This design was run with modified .lib files in place of the original ASAP7 PDK's. Gate delays, capacitances and power were changed (see the excerpt below), so these are not the results of the original ASAP7. The PDK's .lef, .gds and wire RC files are unchanged.

<file path="src/rtl/signed_bcd_pkg.sv">
// Shared types and constants for the signed 8-bit to 3-digit BCD converter.
// Optional build macro: LEADING_ZERO_BLANK_EN (leading-zero blanking mask).
package signed_bcd_pkg;

  // Number of shift/add-3 iterations, one per magnitude bit.
  localparam int N_ITER  = 8;
  // Width of one BCD digit.
  localparam int DIGIT_W = 4;
  // Iteration counter width; holds 0..N_ITER-1.
  localparam int CNT_W   = 4;
  // Counter value during the final shift cycle.
  localparam logic [CNT_W-1:0] LAST_CNT = CNT_W'(N_ITER - 1);

  // Controller states. SHIFT covers the whole conversion.
  typedef enum logic [1:0] {
    IDLE  = 2'd0,
    SHIFT = 2'd1,
    DONE  = 2'd2
  } state_e;

endpackage

</file>
<file path="src/rtl/signed_bcd_ctrl_if.sv">
// Request/result bundle for signed_bcd_ctrl.
//
// Handshake: start is a request that the block accepts only while it is
// idle (busy=0, done=0, rst=0); din is sampled on the accepting edge only.
// A start seen at any other time is dropped, never queued. done is a
// one-cycle pulse; sign/hundreds/tens/ones/blank are valid from that cycle
// and hold until the next done.
interface signed_bcd_ctrl_if;
  import signed_bcd_pkg::*;

  logic               start;
  logic [7:0]         din;
  logic               busy;
  logic               done;
  logic               sign;
  logic [DIGIT_W-1:0] hundreds;
  logic [DIGIT_W-1:0] tens;
  logic [DIGIT_W-1:0] ones;
  logic [2:0]         blank;

  // Requester side (drives start/din, observes results).
  modport master (
    output start, din,
    input  busy, done, sign, hundreds, tens, ones, blank
  );

  // Converter side.
  modport slave (
    input  start, din,
    output busy, done, sign, hundreds, tens, ones, blank
  );

endinterface

</file>
<file path="src/rtl/signed_bcd_ctrl_add3.sv">
// Double-dabble digit correction: add 3 to a BCD digit that is 5 or more so
// that the following left shift carries correctly into the next digit.
module add3
  import signed_bcd_pkg::*;
(
  input  logic [DIGIT_W-1:0] din,
  output logic [DIGIT_W-1:0] dout
);

  // Pure combinational correction.
  always_comb begin
    dout = din;
    if (din >= DIGIT_W'(5)) begin
      dout = din + DIGIT_W'(3);
    end
  end

endmodule

</file>
<file path="src/rtl/signed_bcd_ctrl.sv">
// signed_bcd_ctrl: converts an 8-bit two's-complement sample into a sign bit
// and three BCD digits of its magnitude using an 8-cycle double-dabble.
// Build macro LEADING_ZERO_BLANK_EN enables the leading-zero blank mask;
// without it, blank is tied to 3'b000.
module signed_bcd_ctrl
  import signed_bcd_pkg::*;
(
  input  logic               clk,
  input  logic               rst,
  signed_bcd_ctrl_if.slave   bus,
  output state_e             dbg_state
);

  state_e               state_q;
  state_e               state_d;

  // Working registers for the conversion in flight.
  logic                 sign_lat_q;
  logic [7:0]           mag_q;
  logic [3*DIGIT_W-1:0] scratch_q;
  logic [CNT_W-1:0]     cnt_q;

  // Result registers, updated only when a conversion completes.
  logic                 sign_q;
  logic [DIGIT_W-1:0]   hund_q;
  logic [DIGIT_W-1:0]   tens_q;
  logic [DIGIT_W-1:0]   ones_q;
  logic [2:0]           blank_q;

  // Corrected digits and the shifted scratch/magnitude pair.
  logic [DIGIT_W-1:0]   corr_h;
  logic [DIGIT_W-1:0]   corr_t;
  logic [DIGIT_W-1:0]   corr_o;
  logic [3*DIGIT_W+7:0] shifted;
  logic [3*DIGIT_W-1:0] scratch_nxt;
  logic [7:0]           mag_nxt;
  logic [2:0]           blank_nxt;
  logic [7:0]           din_mag;
  logic                 accept;
  logic                 last_shift;

  add3 u_add3_h (.din(scratch_q[3*DIGIT_W-1:2*DIGIT_W]), .dout(corr_h));
  add3 u_add3_t (.din(scratch_q[2*DIGIT_W-1:DIGIT_W]),   .dout(corr_t));
  add3 u_add3_o (.din(scratch_q[DIGIT_W-1:0]),           .dout(corr_o));

  // Correct first, then shift the whole {scratch, magnitude} pair left by one.
  always_comb begin
    shifted     = {corr_h, corr_t, corr_o, mag_q} << 1;
    scratch_nxt = shifted[3*DIGIT_W+7:8];
    mag_nxt     = shifted[7:0];
  end

  // Magnitude of the incoming sample; 8'h80 maps to 128 in 8 unsigned bits.
  always_comb begin
    din_mag = bus.din;
    if (bus.din[7]) begin
      din_mag = ~bus.din + 8'd1;
    end
  end

  // Blank mask for the digits about to be published.
  always_comb begin
    blank_nxt = 3'b000;
`ifdef LEADING_ZERO_BLANK_EN
    blank_nxt[2] = (scratch_nxt[3*DIGIT_W-1:2*DIGIT_W] == '0);
    blank_nxt[1] = (scratch_nxt[3*DIGIT_W-1:2*DIGIT_W] == '0) &&
                   (scratch_nxt[2*DIGIT_W-1:DIGIT_W] == '0);
    blank_nxt[0] = 1'b0;
`endif
  end

  assign accept     = (state_q == IDLE) && bus.start;
  assign last_shift = (state_q == SHIFT) && (cnt_q == LAST_CNT);

  // Next-state logic: IDLE -> SHIFT on start, 8 shifts, one DONE cycle.
  always_comb begin
    state_d = state_q;
    case (state_q)
      IDLE:    if (bus.start) state_d = SHIFT;
      SHIFT:   if (cnt_q == LAST_CNT) state_d = DONE;
      DONE:    state_d = IDLE;
      default: state_d = IDLE;
    endcase
  end

  // State register; reset wins over a coincident start.
  always_ff @(posedge clk) begin
    if (rst) begin
      state_q <= IDLE;
    end else begin
      state_q <= state_d;
    end
  end

  // Conversion datapath: load on accept, shift while in SHIFT.
  always_ff @(posedge clk) begin
    if (rst) begin
      sign_lat_q <= 1'b0;
      mag_q      <= '0;
      scratch_q  <= '0;
      cnt_q      <= '0;
    end else if (accept) begin
      sign_lat_q <= bus.din[7];
      mag_q      <= din_mag;
      scratch_q  <= '0;
      cnt_q      <= '0;
    end else if (state_q == SHIFT) begin
      mag_q      <= mag_nxt;
      scratch_q  <= scratch_nxt;
      cnt_q      <= cnt_q + CNT_W'(1);
    end
  end

  // Result registers: published on the edge of the final shift, held otherwise.
  always_ff @(posedge clk) begin
    if (rst) begin
      sign_q  <= 1'b0;
      hund_q  <= '0;
      tens_q  <= '0;
      ones_q  <= '0;
      blank_q <= 3'b000;
    end else if (last_shift) begin
      sign_q  <= sign_lat_q;
      hund_q  <= scratch_nxt[3*DIGIT_W-1:2*DIGIT_W];
      tens_q  <= scratch_nxt[2*DIGIT_W-1:DIGIT_W];
      ones_q  <= scratch_nxt[DIGIT_W-1:0];
      blank_q <= blank_nxt;
    end
  end

  // Status and result outputs.
  always_comb begin
    bus.busy     = (state_q == SHIFT);
    bus.done     = (state_q == DONE);
    bus.sign     = sign_q;
    bus.hundreds = hund_q;
    bus.tens     = tens_q;
    bus.ones     = ones_q;
    bus.blank    = blank_q;
    dbg_state    = state_q;
  end

endmodule

</file>
<file path="src/flat_wrapper.sv">
// flat-port wrapper written by rule: the top's interface ports become plain ports
module signed_bcd_ctrl_flat import signed_bcd_pkg::*;
  (clk, rst, dbg_state, bus_start, bus_din, bus_busy, bus_done, bus_sign, bus_hundreds, bus_tens, bus_ones, bus_blank);
  signed_bcd_ctrl_if bus_i ();
  input  logic clk;
  input  logic rst;
  output state_e dbg_state;
  input wire logic [$bits(bus_i.start)-1:0] bus_start;
  input wire logic [$bits(bus_i.din)-1:0] bus_din;
  output wire logic [$bits(bus_i.busy)-1:0] bus_busy;
  output wire logic [$bits(bus_i.done)-1:0] bus_done;
  output wire logic [$bits(bus_i.sign)-1:0] bus_sign;
  output wire logic [$bits(bus_i.hundreds)-1:0] bus_hundreds;
  output wire logic [$bits(bus_i.tens)-1:0] bus_tens;
  output wire logic [$bits(bus_i.ones)-1:0] bus_ones;
  output wire logic [$bits(bus_i.blank)-1:0] bus_blank;
  assign bus_i.start = bus_start;
  assign bus_i.din = bus_din;
  assign bus_busy = bus_i.busy;
  assign bus_done = bus_i.done;
  assign bus_sign = bus_i.sign;
  assign bus_hundreds = bus_i.hundreds;
  assign bus_tens = bus_i.tens;
  assign bus_ones = bus_i.ones;
  assign bus_blank = bus_i.blank;
  signed_bcd_ctrl u_core (.clk(clk), .rst(rst), .bus(bus_i), .dbg_state(dbg_state));
endmodule
</file>
<file path="config.mk">
export PLATFORM = asap7
export DESIGN_NAME = signed_bcd_ctrl_flat
export DESIGN_NICKNAME = d
export VERILOG_FILES = /design/src/rtl/signed_bcd_pkg.sv /design/src/rtl/signed_bcd_ctrl_if.sv /design/src/rtl/signed_bcd_ctrl_add3.sv /design/src/rtl/signed_bcd_ctrl.sv /design/src/flat_wrapper.sv
export SDC_FILE = /design/constraint.sdc
export NUM_CORES = 1
export LEC_CHECK = 0
export BUFFER_PORTS_ARGS = -buffer_cell BUFx4_ASAP7_75t_R
export CAP_MARGIN = 15
export CORE_MARGIN = 1
export CORE_UTILIZATION = 62
export CORNER = TC
export CTS_CLUSTER_DIAMETER = 20
export DETAILED_ROUTE_END_ITERATION = 10
export GPL_ROUTABILITY_DRIVEN = 0
export GPL_TIMING_DRIVEN = 0
export PLACE_DENSITY = 0.95
export SYNTH_ARGS = -nofsm -noshare
export SYNTH_HDL_FRONTEND = slang
export SYNTH_HIERARCHICAL = 1
export SYNTH_MINIMUM_KEEP_SIZE = 0
export SYNTH_SLANG_ARGS = --single-unit
export TC_NLDM_LIB_FILES = /design/modified/asap7sc7p5t_AO_RVT_TT_nldm_211120.lib /design/modified/asap7sc7p5t_INVBUF_RVT_TT_nldm_220122.lib /design/modified/asap7sc7p5t_OA_RVT_TT_nldm_211120.lib /design/modified/asap7sc7p5t_SIMPLE_RVT_TT_nldm_211120.lib /design/modified/asap7sc7p5t_SEQ_RVT_TT_nldm_220123.lib
export TNS_END_PERCENT = 20
</file>
<file path="constraint.sdc">
# times in ps, capacitances in fF
create_clock -name clk -period 445 [get_ports clk]
set_input_delay 66.75 -clock clk [delete_from_list [all_inputs] [get_ports clk]]
set_output_delay 66.75 -clock clk [all_outputs]
set_load 5 [all_outputs]
</file>
<file path="asap7_excerpts/config.mk">
# Some lines of asap7/config.mk
# A value set with ?= is a default, which the design's own settings replace.
export DONT_USE_CELLS          = *x1p*_ASAP7* *xp*_ASAP7*
export DONT_USE_CELLS          += SDF* ICG*
export MIN_ROUTING_LAYER       ?= M2
export MIN_CLK_ROUTING_LAYER   ?= M4
export MAX_ROUTING_LAYER       ?= M7
</file>
<file path="asap7_excerpts/tech.lef">
# Some lines of asap7/lef/asap7_tech_1x_201209.lef
LAYER M1
  TYPE ROUTING ;
  DIRECTION VERTICAL ;
  PITCH 0.036 ;
  WIDTH 0.018 ;
END M1
LAYER M2
  TYPE ROUTING ;
  DIRECTION HORIZONTAL ;
  WIDTH 0.018 ;
  PITCH 0.045 0.036 ;
END M2
LAYER M3
  TYPE ROUTING ;
  DIRECTION VERTICAL ;
  PITCH 0.036 ;
  WIDTH 0.018 ;
END M3
LAYER M4
  TYPE ROUTING ;
  DIRECTION HORIZONTAL ;
  PITCH 0.048 ;
  WIDTH 0.024 ;
END M4
LAYER M5
  TYPE ROUTING ;
  DIRECTION VERTICAL ;
  PITCH 0.048 ;
  WIDTH 0.024 ;
END M5
LAYER M6
  TYPE ROUTING ;
  DIRECTION HORIZONTAL ;
  PITCH 0.064 ;
  WIDTH 0.032 ;
END M6
LAYER M7
  TYPE ROUTING ;
  DIRECTION VERTICAL ;
  PITCH 0.064 ;
  WIDTH 0.032 ;
  TYPE ROUTING ;
  DIRECTION VERTICAL ;
END M7
# Some lines of asap7/lef/asap7sc7p5t_28_R_1x_220121a.lef
SITE asap7sc7p5t
  CLASS CORE ;
  SIZE 0.054 BY 0.270 ;
END asap7sc7p5t
</file>
<file path="asap7_excerpts/setRC.tcl">
# Some lines of asap7/setRC.tcl
# kohm/um and fF/um, for estimates until the routed wires are extracted.
set_layer_rc -layer M2 -resistance 4.62311E-02 -capacitance 1.84542E-01
set_layer_rc -layer M3 -resistance 3.63251E-02 -capacitance 1.53955E-01
set_layer_rc -layer M4 -resistance 2.03083E-02 -capacitance 1.89434E-01
set_layer_rc -layer M5 -resistance 1.93005E-02 -capacitance 1.71593E-01
set_layer_rc -layer M6 -resistance 1.18619E-02 -capacitance 1.76146E-01
set_layer_rc -layer M7 -resistance 1.25311E-02 -capacitance 1.47030E-01
set_wire_rc -signal -resistance 3.23151E-02 -capacitance 1.73323E-01
set_wire_rc -clock -resistance 5.13971E-02 -capacitance 1.44549E-01
</file>
<file path="asap7_excerpts/modified/cells.lib">
/* modified .lib: these are not the original PDK's values */
/* Excerpt of the modified library that the flow read. Cells: for some kinds of gate, the type with
   the most instances after synthesis of run 1. Some cells of the worst setup path after layout of
   run 1 are included. Delay tables are given for some arcs of that path, cut to the rows and
   columns near its slews and loads. Further tables are examples, with their first few index points
   only. All files have the units and conditions of the first. Other cells, attributes and tables
   are omitted. */
/* /design/modified/asap7sc7p5t_AO_RVT_TT_nldm_211120.lib (modified) */
library (asap7sc7p5t_AO_RVT_TT_nldm_211120) {
  delay_model : table_lookup;
  capacitive_load_unit (1,ff);
  leakage_power_unit : "1pW";
  time_unit : "1ps";
  voltage_unit : "1V";
  nom_voltage : 0.7;
  lu_table_template (delay_template_7x7_x1) {
    variable_1 : input_net_transition;
    variable_2 : total_output_net_capacitance;
  }
  cell (AOI21x1_ASAP7_75t_R) {
    area : 0.11664;
    leakage_power () {
      value : 107.915;
    }
    pin (Y) {
      direction : output;
      function : "(!A1 * !B) + (!A2 * !B)";
      timing () {
        related_pin : "A1";
        timing_sense : negative_unate;
        timing_type : combinational;
        cell_rise (delay_template_7x7_x1) {
          index_1 ("5, 10");
          index_2 ("0.36, 0.72, 1.44");
          values ( \
            "8.05951, 9.56674, 12.4629", \
            "9.28971, 10.7826, 13.6961" \
          );
        }
      }
    }
    pin (A1) {
      direction : input;
      capacitance : 1.35727;
      rise_capacitance : 1.34057;
      fall_capacitance : 1.35727;
    }
    pin (A2) {
      direction : input;
      capacitance : 1.17521;
      rise_capacitance : 1.17521;
      fall_capacitance : 1.17421;
    }
    pin (B) {
      direction : input;
      capacitance : 1.38393;
      rise_capacitance : 1.38393;
      fall_capacitance : 1.38153;
    }
  }
}
/* /design/modified/asap7sc7p5t_INVBUF_RVT_TT_nldm_220122.lib (modified) */
library (asap7sc7p5t_INVBUF_RVT_TT_nldm_211120) {
  lu_table_template (delay_template_7x7_x1) {
    variable_1 : input_net_transition;
    variable_2 : total_output_net_capacitance;
  }
  power_lut_template (power_template_7x7_x1) {
    variable_1 : input_transition_time;
    variable_2 : total_output_net_capacitance;
  }
  cell (BUFx2_ASAP7_75t_R) {
    area : 0.0729;
    leakage_power () {
      value : 75.0343;
    }
    pin (Y) {
      direction : output;
      function : "A";
      timing () {
        related_pin : "A";
        timing_sense : positive_unate;
        timing_type : combinational;
        cell_fall (delay_template_7x7_x1) {
          index_1 ("10, 20, 40, 80");
          index_2 ("5.76, 11.52, 23.04");
          values ( \
            "20.5114, 27.4801, 41.0661", \
            "23.0512, 30.0933, 43.6726", \
            "27.8681, 34.8648, 48.3838", \
            "34.6326, 41.7048, 55.341" \
          );
        }
      }
    }
    pin (A) {
      direction : input;
      capacitance : 0.683877;
      rise_capacitance : 0.683877;
      fall_capacitance : 0.683814;
    }
  }
  cell (BUFx4_ASAP7_75t_R) {
    area : 0.10206;
    pin (Y) {
      direction : output;
      function : "A";
      timing () {
        related_pin : "A";
        timing_sense : positive_unate;
        timing_type : combinational;
        cell_fall (delay_template_7x7_x1) {
          index_1 ("10, 20, 40");
          index_2 ("2.88, 5.76");
          values ( \
            "20.0838, 22.6939", \
            "22.6602, 25.2793", \
            "28.0164, 30.6323" \
          );
        }
      }
    }
    pin (A) {
      direction : input;
      capacitance : 0.689601;
      rise_capacitance : 0.689601;
      fall_capacitance : 0.6894;
    }
  }
  cell (INVx1_ASAP7_75t_R) {
    area : 0.04374;
    leakage_power () {
      value : 27.6258;
    }
    pin (Y) {
      direction : output;
      function : "!A";
      internal_power () {
        related_pin : "A";
        rise_power (power_template_7x7_x1) {
          index_1 ("5, 10");
          index_2 ("0.72, 1.44, 2.88");
          values ( \
            "0.15197, 0.155946, 0.158632", \
            "0.145296, 0.149047, 0.150196" \
          );
        }
      }
    }
    pin (A) {
      direction : input;
      capacitance : 0.787309;
      rise_capacitance : 0.787309;
      fall_capacitance : 0.786952;
    }
  }
  cell (INVx2_ASAP7_75t_R) {
    area : 0.05832;
    pin (Y) {
      direction : output;
      function : "!A";
      timing () {
        related_pin : "A";
        timing_sense : negative_unate;
        timing_type : combinational;
        cell_fall (delay_template_7x7_x1) {
          index_1 ("10, 20, 40");
          index_2 ("2.88, 5.76, 11.52");
          values ( \
            "7.47792, 11.027, 18.1518", \
            "9.86282, 13.7611, 20.8461", \
            "13.1288, 18.4159, 26.42" \
          );
        }
      }
    }
    pin (A) {
      direction : input;
      capacitance : 1.51487;
      rise_capacitance : 1.51487;
      fall_capacitance : 1.51334;
    }
  }
}
/* /design/modified/asap7sc7p5t_OA_RVT_TT_nldm_211120.lib (modified) */
library (asap7sc7p5t_OA_RVT_TT_nldm_211120) {
  lu_table_template (delay_template_7x7_x1) {
    variable_1 : input_net_transition;
    variable_2 : total_output_net_capacitance;
  }
  power_lut_template (power_template_7x7_x1) {
    variable_1 : input_transition_time;
    variable_2 : total_output_net_capacitance;
  }
  cell (OA211x2_ASAP7_75t_R) {
    area : 0.11664;
    leakage_power () {
      value : 125.172;
    }
    pin (Y) {
      direction : output;
      function : "(A1 * B * C) + (A2 * B * C)";
      timing () {
        related_pin : "A1";
        timing_sense : positive_unate;
        timing_type : combinational;
        cell_rise (delay_template_7x7_x1) {
          index_1 ("5, 10, 20");
          index_2 ("1.44, 2.88");
          values ( \
            "15.6295, 18.1169", \
            "16.4666, 18.9571", \
            "18.3055, 20.7869" \
          );
        }
      }
      internal_power () {
        related_pin : "C";
        when : "(!A1 * A2 * B)";
        rise_power (power_template_7x7_x1) {
          index_1 ("5, 10");
          index_2 ("1.44, 2.88");
          values ( \
            "0.160557, 0.165831", \
            "0.158875, 0.164268" \
          );
        }
      }
    }
    pin (A1) {
      direction : input;
      capacitance : 0.47833;
      rise_capacitance : 0.473461;
      fall_capacitance : 0.47833;
    }
    pin (A2) {
      direction : input;
      capacitance : 0.50657;
      rise_capacitance : 0.506318;
      fall_capacitance : 0.50657;
    }
    pin (B) {
      direction : input;
      capacitance : 0.385936;
      rise_capacitance : 0.385936;
      fall_capacitance : 0.379798;
    }
    pin (C) {
      direction : input;
      capacitance : 0.396365;
      rise_capacitance : 0.396365;
      fall_capacitance : 0.387939;
    }
  }
}
/* /design/modified/asap7sc7p5t_SIMPLE_RVT_TT_nldm_211120.lib (modified) */
library (asap7sc7p5t_SIMPLE_RVT_TT_nldm_211120) {
  lu_table_template (delay_template_7x7_x1) {
    variable_1 : input_net_transition;
    variable_2 : total_output_net_capacitance;
  }
  cell (AND2x2_ASAP7_75t_R) {
    area : 0.08748;
    leakage_power () {
      value : 146.79;
    }
    pin (Y) {
      direction : output;
      function : "(A * B)";
      timing () {
        related_pin : "A";
        timing_sense : positive_unate;
        timing_type : combinational;
        cell_rise (delay_template_7x7_x1) {
          index_1 ("5, 10, 20");
          index_2 ("1.44, 2.88");
          values ( \
            "15.1086, 17.8946", \
            "16.0504, 18.828", \
            "17.8454, 20.6182" \
          );
        }
      }
    }
    pin (A) {
      direction : input;
      capacitance : 0.584824;
      rise_capacitance : 0.584824;
      fall_capacitance : 0.568825;
    }
    pin (B) {
      direction : input;
      capacitance : 0.63685;
      rise_capacitance : 0.63649;
      fall_capacitance : 0.63685;
    }
  }
  cell (NAND2x1_ASAP7_75t_R) {
    area : 0.08748;
    leakage_power () {
      value : 67.5143;
    }
    pin (Y) {
      direction : output;
      function : "(!A) + (!B)";
      timing () {
        related_pin : "B";
        timing_sense : negative_unate;
        timing_type : combinational;
        cell_rise (delay_template_7x7_x1) {
          index_1 ("10, 20, 40, 80");
          index_2 ("5.76, 11.52, 23.04");
          values ( \
            "18.3553, 32.035, 59.2826", \
            "20.4902, 34.2521, 61.4814", \
            "25.0897, 38.7611, 66.1632", \
            "33.5295, 47.6333, 74.778" \
          );
        }
      }
    }
    pin (A) {
      direction : input;
      capacitance : 0.861459;
      rise_capacitance : 0.861459;
      fall_capacitance : 0.829955;
    }
    pin (B) {
      direction : input;
      capacitance : 0.861588;
      rise_capacitance : 0.860293;
      fall_capacitance : 0.861588;
    }
  }
  cell (NOR2x1_ASAP7_75t_R) {
    area : 0.08748;
    leakage_power () {
      value : 47.5964;
    }
    pin (Y) {
      direction : output;
      function : "(!A * !B)";
      timing () {
        related_pin : "A";
        timing_sense : negative_unate;
        timing_type : combinational;
        cell_rise (delay_template_7x7_x1) {
          index_1 ("5, 10");
          index_2 ("0.72, 1.44");
          values ( \
            "7.88173, 10.2644", \
            "9.15863, 11.5601" \
          );
        }
      }
    }
    pin (A) {
      direction : input;
      capacitance : 1.0314;
      rise_capacitance : 0.992655;
      fall_capacitance : 1.0314;
    }
    pin (B) {
      direction : input;
      capacitance : 1.0477;
      rise_capacitance : 1.0477;
      fall_capacitance : 1.04515;
    }
  }
  cell (OR3x1_ASAP7_75t_R) {
    area : 0.08748;
    leakage_power () {
      value : 83.9685;
    }
    pin (Y) {
      direction : output;
      function : "(A) + (B) + (C)";
      timing () {
        related_pin : "A";
        timing_sense : positive_unate;
        timing_type : combinational;
        cell_rise (delay_template_7x7_x1) {
          index_1 ("5, 10, 20");
          index_2 ("0.72, 1.44, 2.88");
          values ( \
            "10.5107, 12.9284, 17.5228", \
            "11.8345, 14.2476, 18.8492", \
            "14.1058, 16.5247, 21.1314" \
          );
        }
      }
    }
    pin (A) {
      direction : input;
      capacitance : 0.597424;
      rise_capacitance : 0.597424;
      fall_capacitance : 0.595306;
    }
    pin (B) {
      direction : input;
      capacitance : 0.558593;
      rise_capacitance : 0.54716;
      fall_capacitance : 0.558593;
    }
    pin (C) {
      direction : input;
      capacitance : 0.558881;
      rise_capacitance : 0.546383;
      fall_capacitance : 0.558881;
    }
  }
  cell (TIELOx1_ASAP7_75t_R) {
    area : 0.04374;
    leakage_power () {
      value : 1.10925;
    }
    pin (L) {
      direction : output;
      function : "0";
    }
  }
  cell (XOR2x1_ASAP7_75t_R) {
    area : 0.17496;
    leakage_power () {
      value : 141.563;
    }
    pin (Y) {
      direction : output;
      function : "(A * !B) + (!A * B)";
      timing () {
        related_pin : "A";
        timing_sense : positive_unate;
        timing_type : combinational;
        when : "!B";
        cell_rise (delay_template_7x7_x1) {
          index_1 ("5, 10, 20");
          index_2 ("0.72, 1.44");
          values ( \
            "17.8771, 21.156", \
            "19.6554, 22.87", \
            "22.9987, 26.1812" \
          );
        }
      }
    }
    pin (A) {
      direction : input;
      capacitance : 1.70128;
      rise_capacitance : 1.70128;
      fall_capacitance : 1.68311;
    }
    pin (B) {
      direction : input;
      capacitance : 1.70529;
      rise_capacitance : 1.70529;
      fall_capacitance : 1.6585;
    }
  }
}
/* /design/modified/asap7sc7p5t_SEQ_RVT_TT_nldm_220123.lib (modified) */
library (asap7sc7p5t_SEQ_RVT_TT_nldm_220123) {
  lu_table_template (delay_template_7x7) {
    variable_1 : input_net_transition;
    variable_2 : total_output_net_capacitance;
  }
  power_lut_template (passive_power_template_7x1) {
    variable_1 : input_transition_time;
  }
  cell (DFFHQNx1_ASAP7_75t_R) {
    area : 0.2916;
    leakage_power () {
      value : 153.924;
    }
    pin (QN) {
      direction : output;
      function : "IQN";
      timing () {
        related_pin : "CLK";
        timing_sense : non_unate;
        timing_type : rising_edge;
        cell_rise (delay_template_7x7) {
          index_1 ("20, 40, 80");
          index_2 ("1.44, 2.88, 5.76");
          values ( \
            "49.9395, 56.9242, 68.6343", \
            "54.6941, 61.6839, 73.3902", \
            "61.2308, 68.2248, 79.935" \
          );
        }
      }
    }
    pin (CLK) {
      direction : input;
      capacitance : 0.498473;
      rise_capacitance : 0.49819;
      fall_capacitance : 0.498473;
      internal_power () {
        when : "(!D * !QN)";
        fall_power (passive_power_template_7x1) {
          index_1 ("5, 10, 20");
          values ( \
            "0.573837, 0.570405, 0.564506" \
          );
        }
      }
    }
    pin (D) {
      direction : input;
      capacitance : 0.586763;
      rise_capacitance : 0.586763;
      fall_capacitance : 0.583491;
    }
    ff (IQN,IQNN) {
      clocked_on : "CLK";
      next_state : "!D";
    }
  }
}
</file>
The following results are with the modified .lib, not the original.
# [Cells and area after synthesis of run 1, for the excerpt's cell types]
[synth_cells_by_type] cell="DFFHQNx1" n=40 area_um2=11.664
[synth_cells_by_type] cell="INVx1" n=38 area_um2=1.662
[synth_cells_by_type] cell="OA211x2" n=33 area_um2=3.849
[synth_cells_by_type] cell="NAND2x1" n=17 area_um2=1.487
[synth_cells_by_type] cell="OR3x1" n=15 area_um2=1.312
[synth_cells_by_type] cell="BUFx2" n=11 area_um2=0.802
[synth_cells_by_type] cell="AND2x2" n=8 area_um2=0.700
[synth_cells_by_type] cell="AOI21x1" n=7 area_um2=0.816
[synth_cells_by_type] cell="NOR2x1" n=6 area_um2=0.525
[synth_cells_by_type] cell="INVx2" n=5 area_um2=0.292
[synth_cells_by_type] cell="XOR2x1" n=4 area_um2=0.700
[synth_cells_by_type] cell="TIELOx1" n=1 area_um2=0.044
[synth_cells_by_type] cell="other types (18)" n=60 area_um2=6.984
[synth_cells_by_type] cell="total" n=245 area_um2=30.837

# [Worst setup path after layout of run 1, arc by arc]
# With extracted wires. A load is pins plus wire; the timer also models wire resistance, so a delay can differ from the table's value at that load.
[layout_path_start] path_kind="register to output" launch_clock_arrival_ps=39.5
[layout_path_arcs] cell="DFFHQNx1" arc="CLK->QN" edge_in_out="rise->rise" wire_delay_in_ps=0.0 input_slew_ps=30.2 output_load_fF=2.54 cell_delay_ps=57.6
[layout_path_arcs] cell="INVx2" arc="A->Y" edge_in_out="rise->fall" wire_delay_in_ps=0.3 input_slew_ps=30.6 output_load_fF=6.63 cell_delay_ps=17.0
[layout_path_arcs] cell="NAND2x1" arc="B->Y" edge_in_out="fall->rise" wire_delay_in_ps=0.8 input_slew_ps=22.5 output_load_fF=6.29 cell_delay_ps=22.0
[layout_path_arcs] cell="INVx1" arc="A->Y" edge_in_out="rise->fall" wire_delay_in_ps=0.3 input_slew_ps=40.0 output_load_fF=4.15 cell_delay_ps=22.0
[layout_path_arcs] cell="BUFx2" arc="A->Y" edge_in_out="fall->fall" wire_delay_in_ps=0.3 input_slew_ps=28.2 output_load_fF=7.17 cell_delay_ps=26.2
[layout_path_arcs] cell="BUFx4" arc="A->Y" edge_in_out="fall->fall" wire_delay_in_ps=1.0 input_slew_ps=22.2 output_load_fF=5.12 cell_delay_ps=25.1
[layout_capture] t_arrival_ps=212.6 required_time_ps=378.3 setup_slack_ps=165.6

The following results are with the modified .lib, not the original.
==> results of run 1 <==
path summary, 6_finish.rpt:
kind	end	slack, ps	depth (start not counted)
setup reg to reg	u_core/bus.hundreds[2]	246	6
hold reg to reg	u_core/cnt_q[2]	53	2
setup / recovery	bus_busy	166	5
hold / removal	u_core/dbg_state[1]	43	2
registers in the layout, summed over array words and instances, names as in the netlist:
register / cells
u_core/bus.hundreds: 4
u_core/bus.tens: 4
u_core/sign_lat_q: 1
u_core/scratch_q: 12
u_core/mag_q: 8
u_core/bus.sign: 1
u_core/bus.ones: 4
u_core/dbg_state: 2
u_core/cnt_q: 4
worst max-delay path: stages, from the launching register on:
cell and delay, ps:
DFFHQNx1 58, INVx2 17, NAND2x1 22, INVx1 22, BUFx2 26, BUFx4 25
final cells by class:
type | instances | area, um^2 | share of cell area, %
Inverter | 43 | 1.954 | 5.528
Sequential cell | 40 | 11.66 | 33.00
Clock inverter | 3 | 0.2041 | 0.5776
Timing Repair Buffer | 26 | 2.654 | 7.508
Tie cell | 3 | 0.1312 | 0.3713
Multi-Input combinational cell | 143 | 15.56 | 44.02
Buffer | 16 | 1.356 | 3.837
Tap cell | 50 | 1.458 | 4.125
Clock buffer | 5 | 0.3645 | 1.031
per-layer routing:
layer  routed length, um  vias to the layer above
M6                     0                        0
M3                   254                      155
M1                     -                      881
M7                     0                        -
M4                    54                       25
M2                   199                     1176
M5                    21                        0
through the flow:
step | utilization [%] | cell area [um^2] | hold WS (ps)
floorplan | - | 30.66 | 50.07
global placement | 73.95 | 34.77 | 51.55
detailed placement | 73.95 | 34.77 | 52.74
CTS | 75.16 | 35.34 | 41.66
global route | 75.16 | 35.34 | 41.76
finish | 75.16 | 35.34 | 43.25
power breakdown:
part | total [mW] | switching (mW) | internal [mW]
registers | 0.115 | 0.00295 | 0.112
logic | 0.0456 | 0.0240 | 0.0216
clock network | 0.0546 | 0.0394 | 0.0152
==> out/qor.yml, run 1 <==
m2_usage_pct: 18.62
grt_pass1_wl_um: 862
layout-drive-gt1-share_pct: 43.73
worstPathRequired_ps: 378
fmax_mhz: 3579
finalWorstPathRequiredPeriod_ps: 279.4
synth-warning-count: 36
worstPathMaxFanout: 10
ir_drop_mv: 1.789
htree_levels: 2
wl_per_cell_um: 1.611
die_w_um: 9.022
final_common_cell: "DFFHQNx1"
core_area_um2: 47.02
arrival_ps: 213
vias: 2237
nNetsFinal: 289
dp_hpwl_um: 400.1
cts-resized-gates: 0
cts_buffer_depth: 2
netlist_area_um2: 30.57
final_cell_count_no_fill: 329
grt_usage_pct: 8.404
fill_cells: 235
tns_ps: 0
port_buffers: 26
ios: 31
synth_cells: 243
grtUsagem4_pct: 2.344
overflow: 0
drt_iter0_drc: 49
grt_pass1_vias: 2006
cts_buffers: 5
outcome: "completed"
grt_max_degree: 14
drv_cap: 0
path_clk_slew_ps: 30
area_growth_pct: 15.59
crit_type: "register to output pin"
die_area_um2: 81.40
clockRootBuffer: "BUFx2"
tightest_slew_ps: 50.63
antenna_cells: 0
grt.busiest_layer: "M2"
clock_sinks: 40
p_leak_nw: 23.30
drtPass1Iterations: 3
fin_ws_ps: 165.6
worstHoldPathType: "input pin to register"
route.detailed.drc: 0
cts_hold_buf: 0
wirelength_um: 530
setup_viol: 0
rsz0062_at_grt: "false"
worstSkewPairLatency_ps: 41
cts_setup_buffers: 0
syn_area_per_cell_um2: 0.1258
finalHoldViolCount: 0
rows: 25
r2r_start: "u_core/cnt_q[0]"
post-route-period-util_pct: 62.78
dp.cells: 321
drv_slew: 0
powerDensity_mw_per_mm2: 6083
skew_ps: 4.542
use_m3_pct: 16.85
die_h_um: 9.022
start_util_pct: 65.02
cp-end-kind: "output pin"
place_ws_ps: 216.2
mostFrequentLayoutCells: "DFFHQNx1, INVx1, OA211x2, BUFx4, NAND2x1"
slew_headroom_pct: 84.18
startpoint: "u_core/dbg_state[0]"
min_from: "rst"
crit_path_start_kind: "register"
total_power_mw: 0.2150
vias_per_cell: 6.799
antenna_left: 0
cts_tree: "built"
Power figures use the tool's default switching activity.
==> run 2: changes to the inputs <==
CORE_UTILIZATION = 58   (was 62)
PLACE_DENSITY = 0.9   (was 0.95)
clock period = 290 ps   (was 445 ps; I/O delays follow)
The following results are with the modified .lib, not the original.
==> run 2 against run 1 <==
  * Sequential share of layout area fell by 0.16 points
  * Die area rose by 5.3%
  * Global-route usage fell by 0.41 points
  * Flip-flop and latch count did not move
  * Wire length fell by 1.7%
  * Register-to-register slack got worse by 150 ps
  * Final cell count rose by 0.61%
  * Largest power group unchanged
  * Critical path type unchanged
  * Highest routed layer unchanged
  * Via count fell by 1.6%
  * Worst setup slack got worse by 130 ps
  * Critical path depth did not move
==> out/qor.yml, run 2 (synthesized netlist as in run 1, its figures left out) <==
total_power_mw: 0.3370
cp-end-kind: "output pin"
mostFrequentLayoutCells: "DFFHQNx1, INVx1, OA211x2, BUFx4, BUFx2"
final_common_cell: "DFFHQNx1"
r2r_start: "u_core/cnt_q[0]"
vias_per_cell: 6.650
min_from: "rst"
nNetsFinal: 289
die_w_um: 9.260
cts_hold_buf: 0
clockRootBuffer: "BUFx2"
vias: 2201
skew_ps: 3.327
htree_levels: 2
drv_slew: 0
layout-drive-gt1-share_pct: 43.73
tightest_slew_ps: 50.51
crit_path_start_kind: "register"
finalWorstPathRequiredPeriod_ps: 251.5
worstPathMaxFanout: 10
die_h_um: 9.260
ios: 31
powerDensity_mw_per_mm2: 9489
die_area_um2: 85.75
dp_hpwl_um: 395.5
cts_tree: "built"
grt_pass1_vias: 2085
worstSkewPairLatency_ps: 39
largest_reg_flops: 12
route.detailed.drc: 0
cts_buffer_depth: 2
fmax_mhz: 3975
worstPathRequired_ps: 247
slew_headroom_pct: 84.22
p_leak_nw: 23.40
drv_cap: 0
wirelength_um: 521
max_flop_register: "u_core/scratch_q"
path_clk_slew_ps: 25
worstHoldPathType: "input pin to register"
utilization_pct: 70.45
grt_max_degree: 12
cts_setup_buffers: 0
drt_iter0_drc: 22
setup_viol: 0
rows: 26
clock_sinks: 40
port_buffers: 26
wl_per_cell_um: 1.574
outcome: "completed"
startpoint: "u_core/dbg_state[0]"
arrival_ps: 208
rsz0062_at_grt: "false"
core_area_um2: 50.42
overflow: 0
antenna_cells: 0
post-route-period-util_pct: 86.74
start_util_pct: 60.64
grt_pass1_wl_um: 900
drtPass1Iterations: 3
area_growth_pct: 16.17
tns_ps: 0
grt_usage_pct: 7.998
antenna_left: 0
ir_drop_mv: 2.617
reg_top3: "u_core/scratch_q x12, u_core/mag_q x8"
cts-resized-gates: 0
cts_buffers: 5
crit_type: "register to output pin"
finalHoldViolCount: 0
run 2: cell count changes in the layout (fill, tap and decap cells not counted), sizes merged:
cell / before / now
BUF: 47 / 50
INV: 46 / 43
run 2: metrics by stage:
step	setup WS [ps]	instances	area (um^2)	hold WS (ps)
CTS	38.39	331	35.52	21.16
floorplan	108.4	245	30.66	50.07
global route	28.15	331	35.52	19.55
detailed placement	84.87	323	34.83	51.70
finish	38.45	331	35.52	22.05
global placement	85.14	323	34.83	51.69
run 2: layout make-up:
type	count	area [um^2]
multi-input combinational	143	15.56
fill	276	14.90
sequential	40	11.66
timing repair buffer	26	2.654
inverter	43	1.954
tap	52	1.516
buffer	16	1.356
clock buffer	8	0.6853
tie	3	0.1312
run 2: path summary, 6_finish.rpt:
path	depth (start not counted)	slack [ps]	to
worst min-delay path	2	22	u_core/dbg_state[1]
worst max-delay path	5	38	bus_busy
worst min register to register	2	52	u_core/cnt_q[2]
worst max register to register	6	94	u_core/bus.ones[0]
run 2: where the power goes:
group	internal, mW	leakage [nW]	switching (mW)
clock network	0.0378	0.394	0.0531
logic	0.0331	17.1	0.0367
registers	0.172	5.95	0.00445
run 2: layer usage:
layer  vias up  GRT usage (%)  wire length (um)  share of wire (%)
M3         131          15.72               256                 49
M2        1165          18.01               198                 38
M6           0              0                 0                  0
M5           0          2.613                18                3.5
M1         881              -                 -                  -
M7           -              0                 0                  0
M4          24          2.597                48                9.2
run 2: worst max-delay path, cell delays in order (launching register included):
cell	delay, ps
DFFHQNx1	56
INVx2	16
NAND2x1	22
INVx1	22
BUFx2	26
BUFx4	25
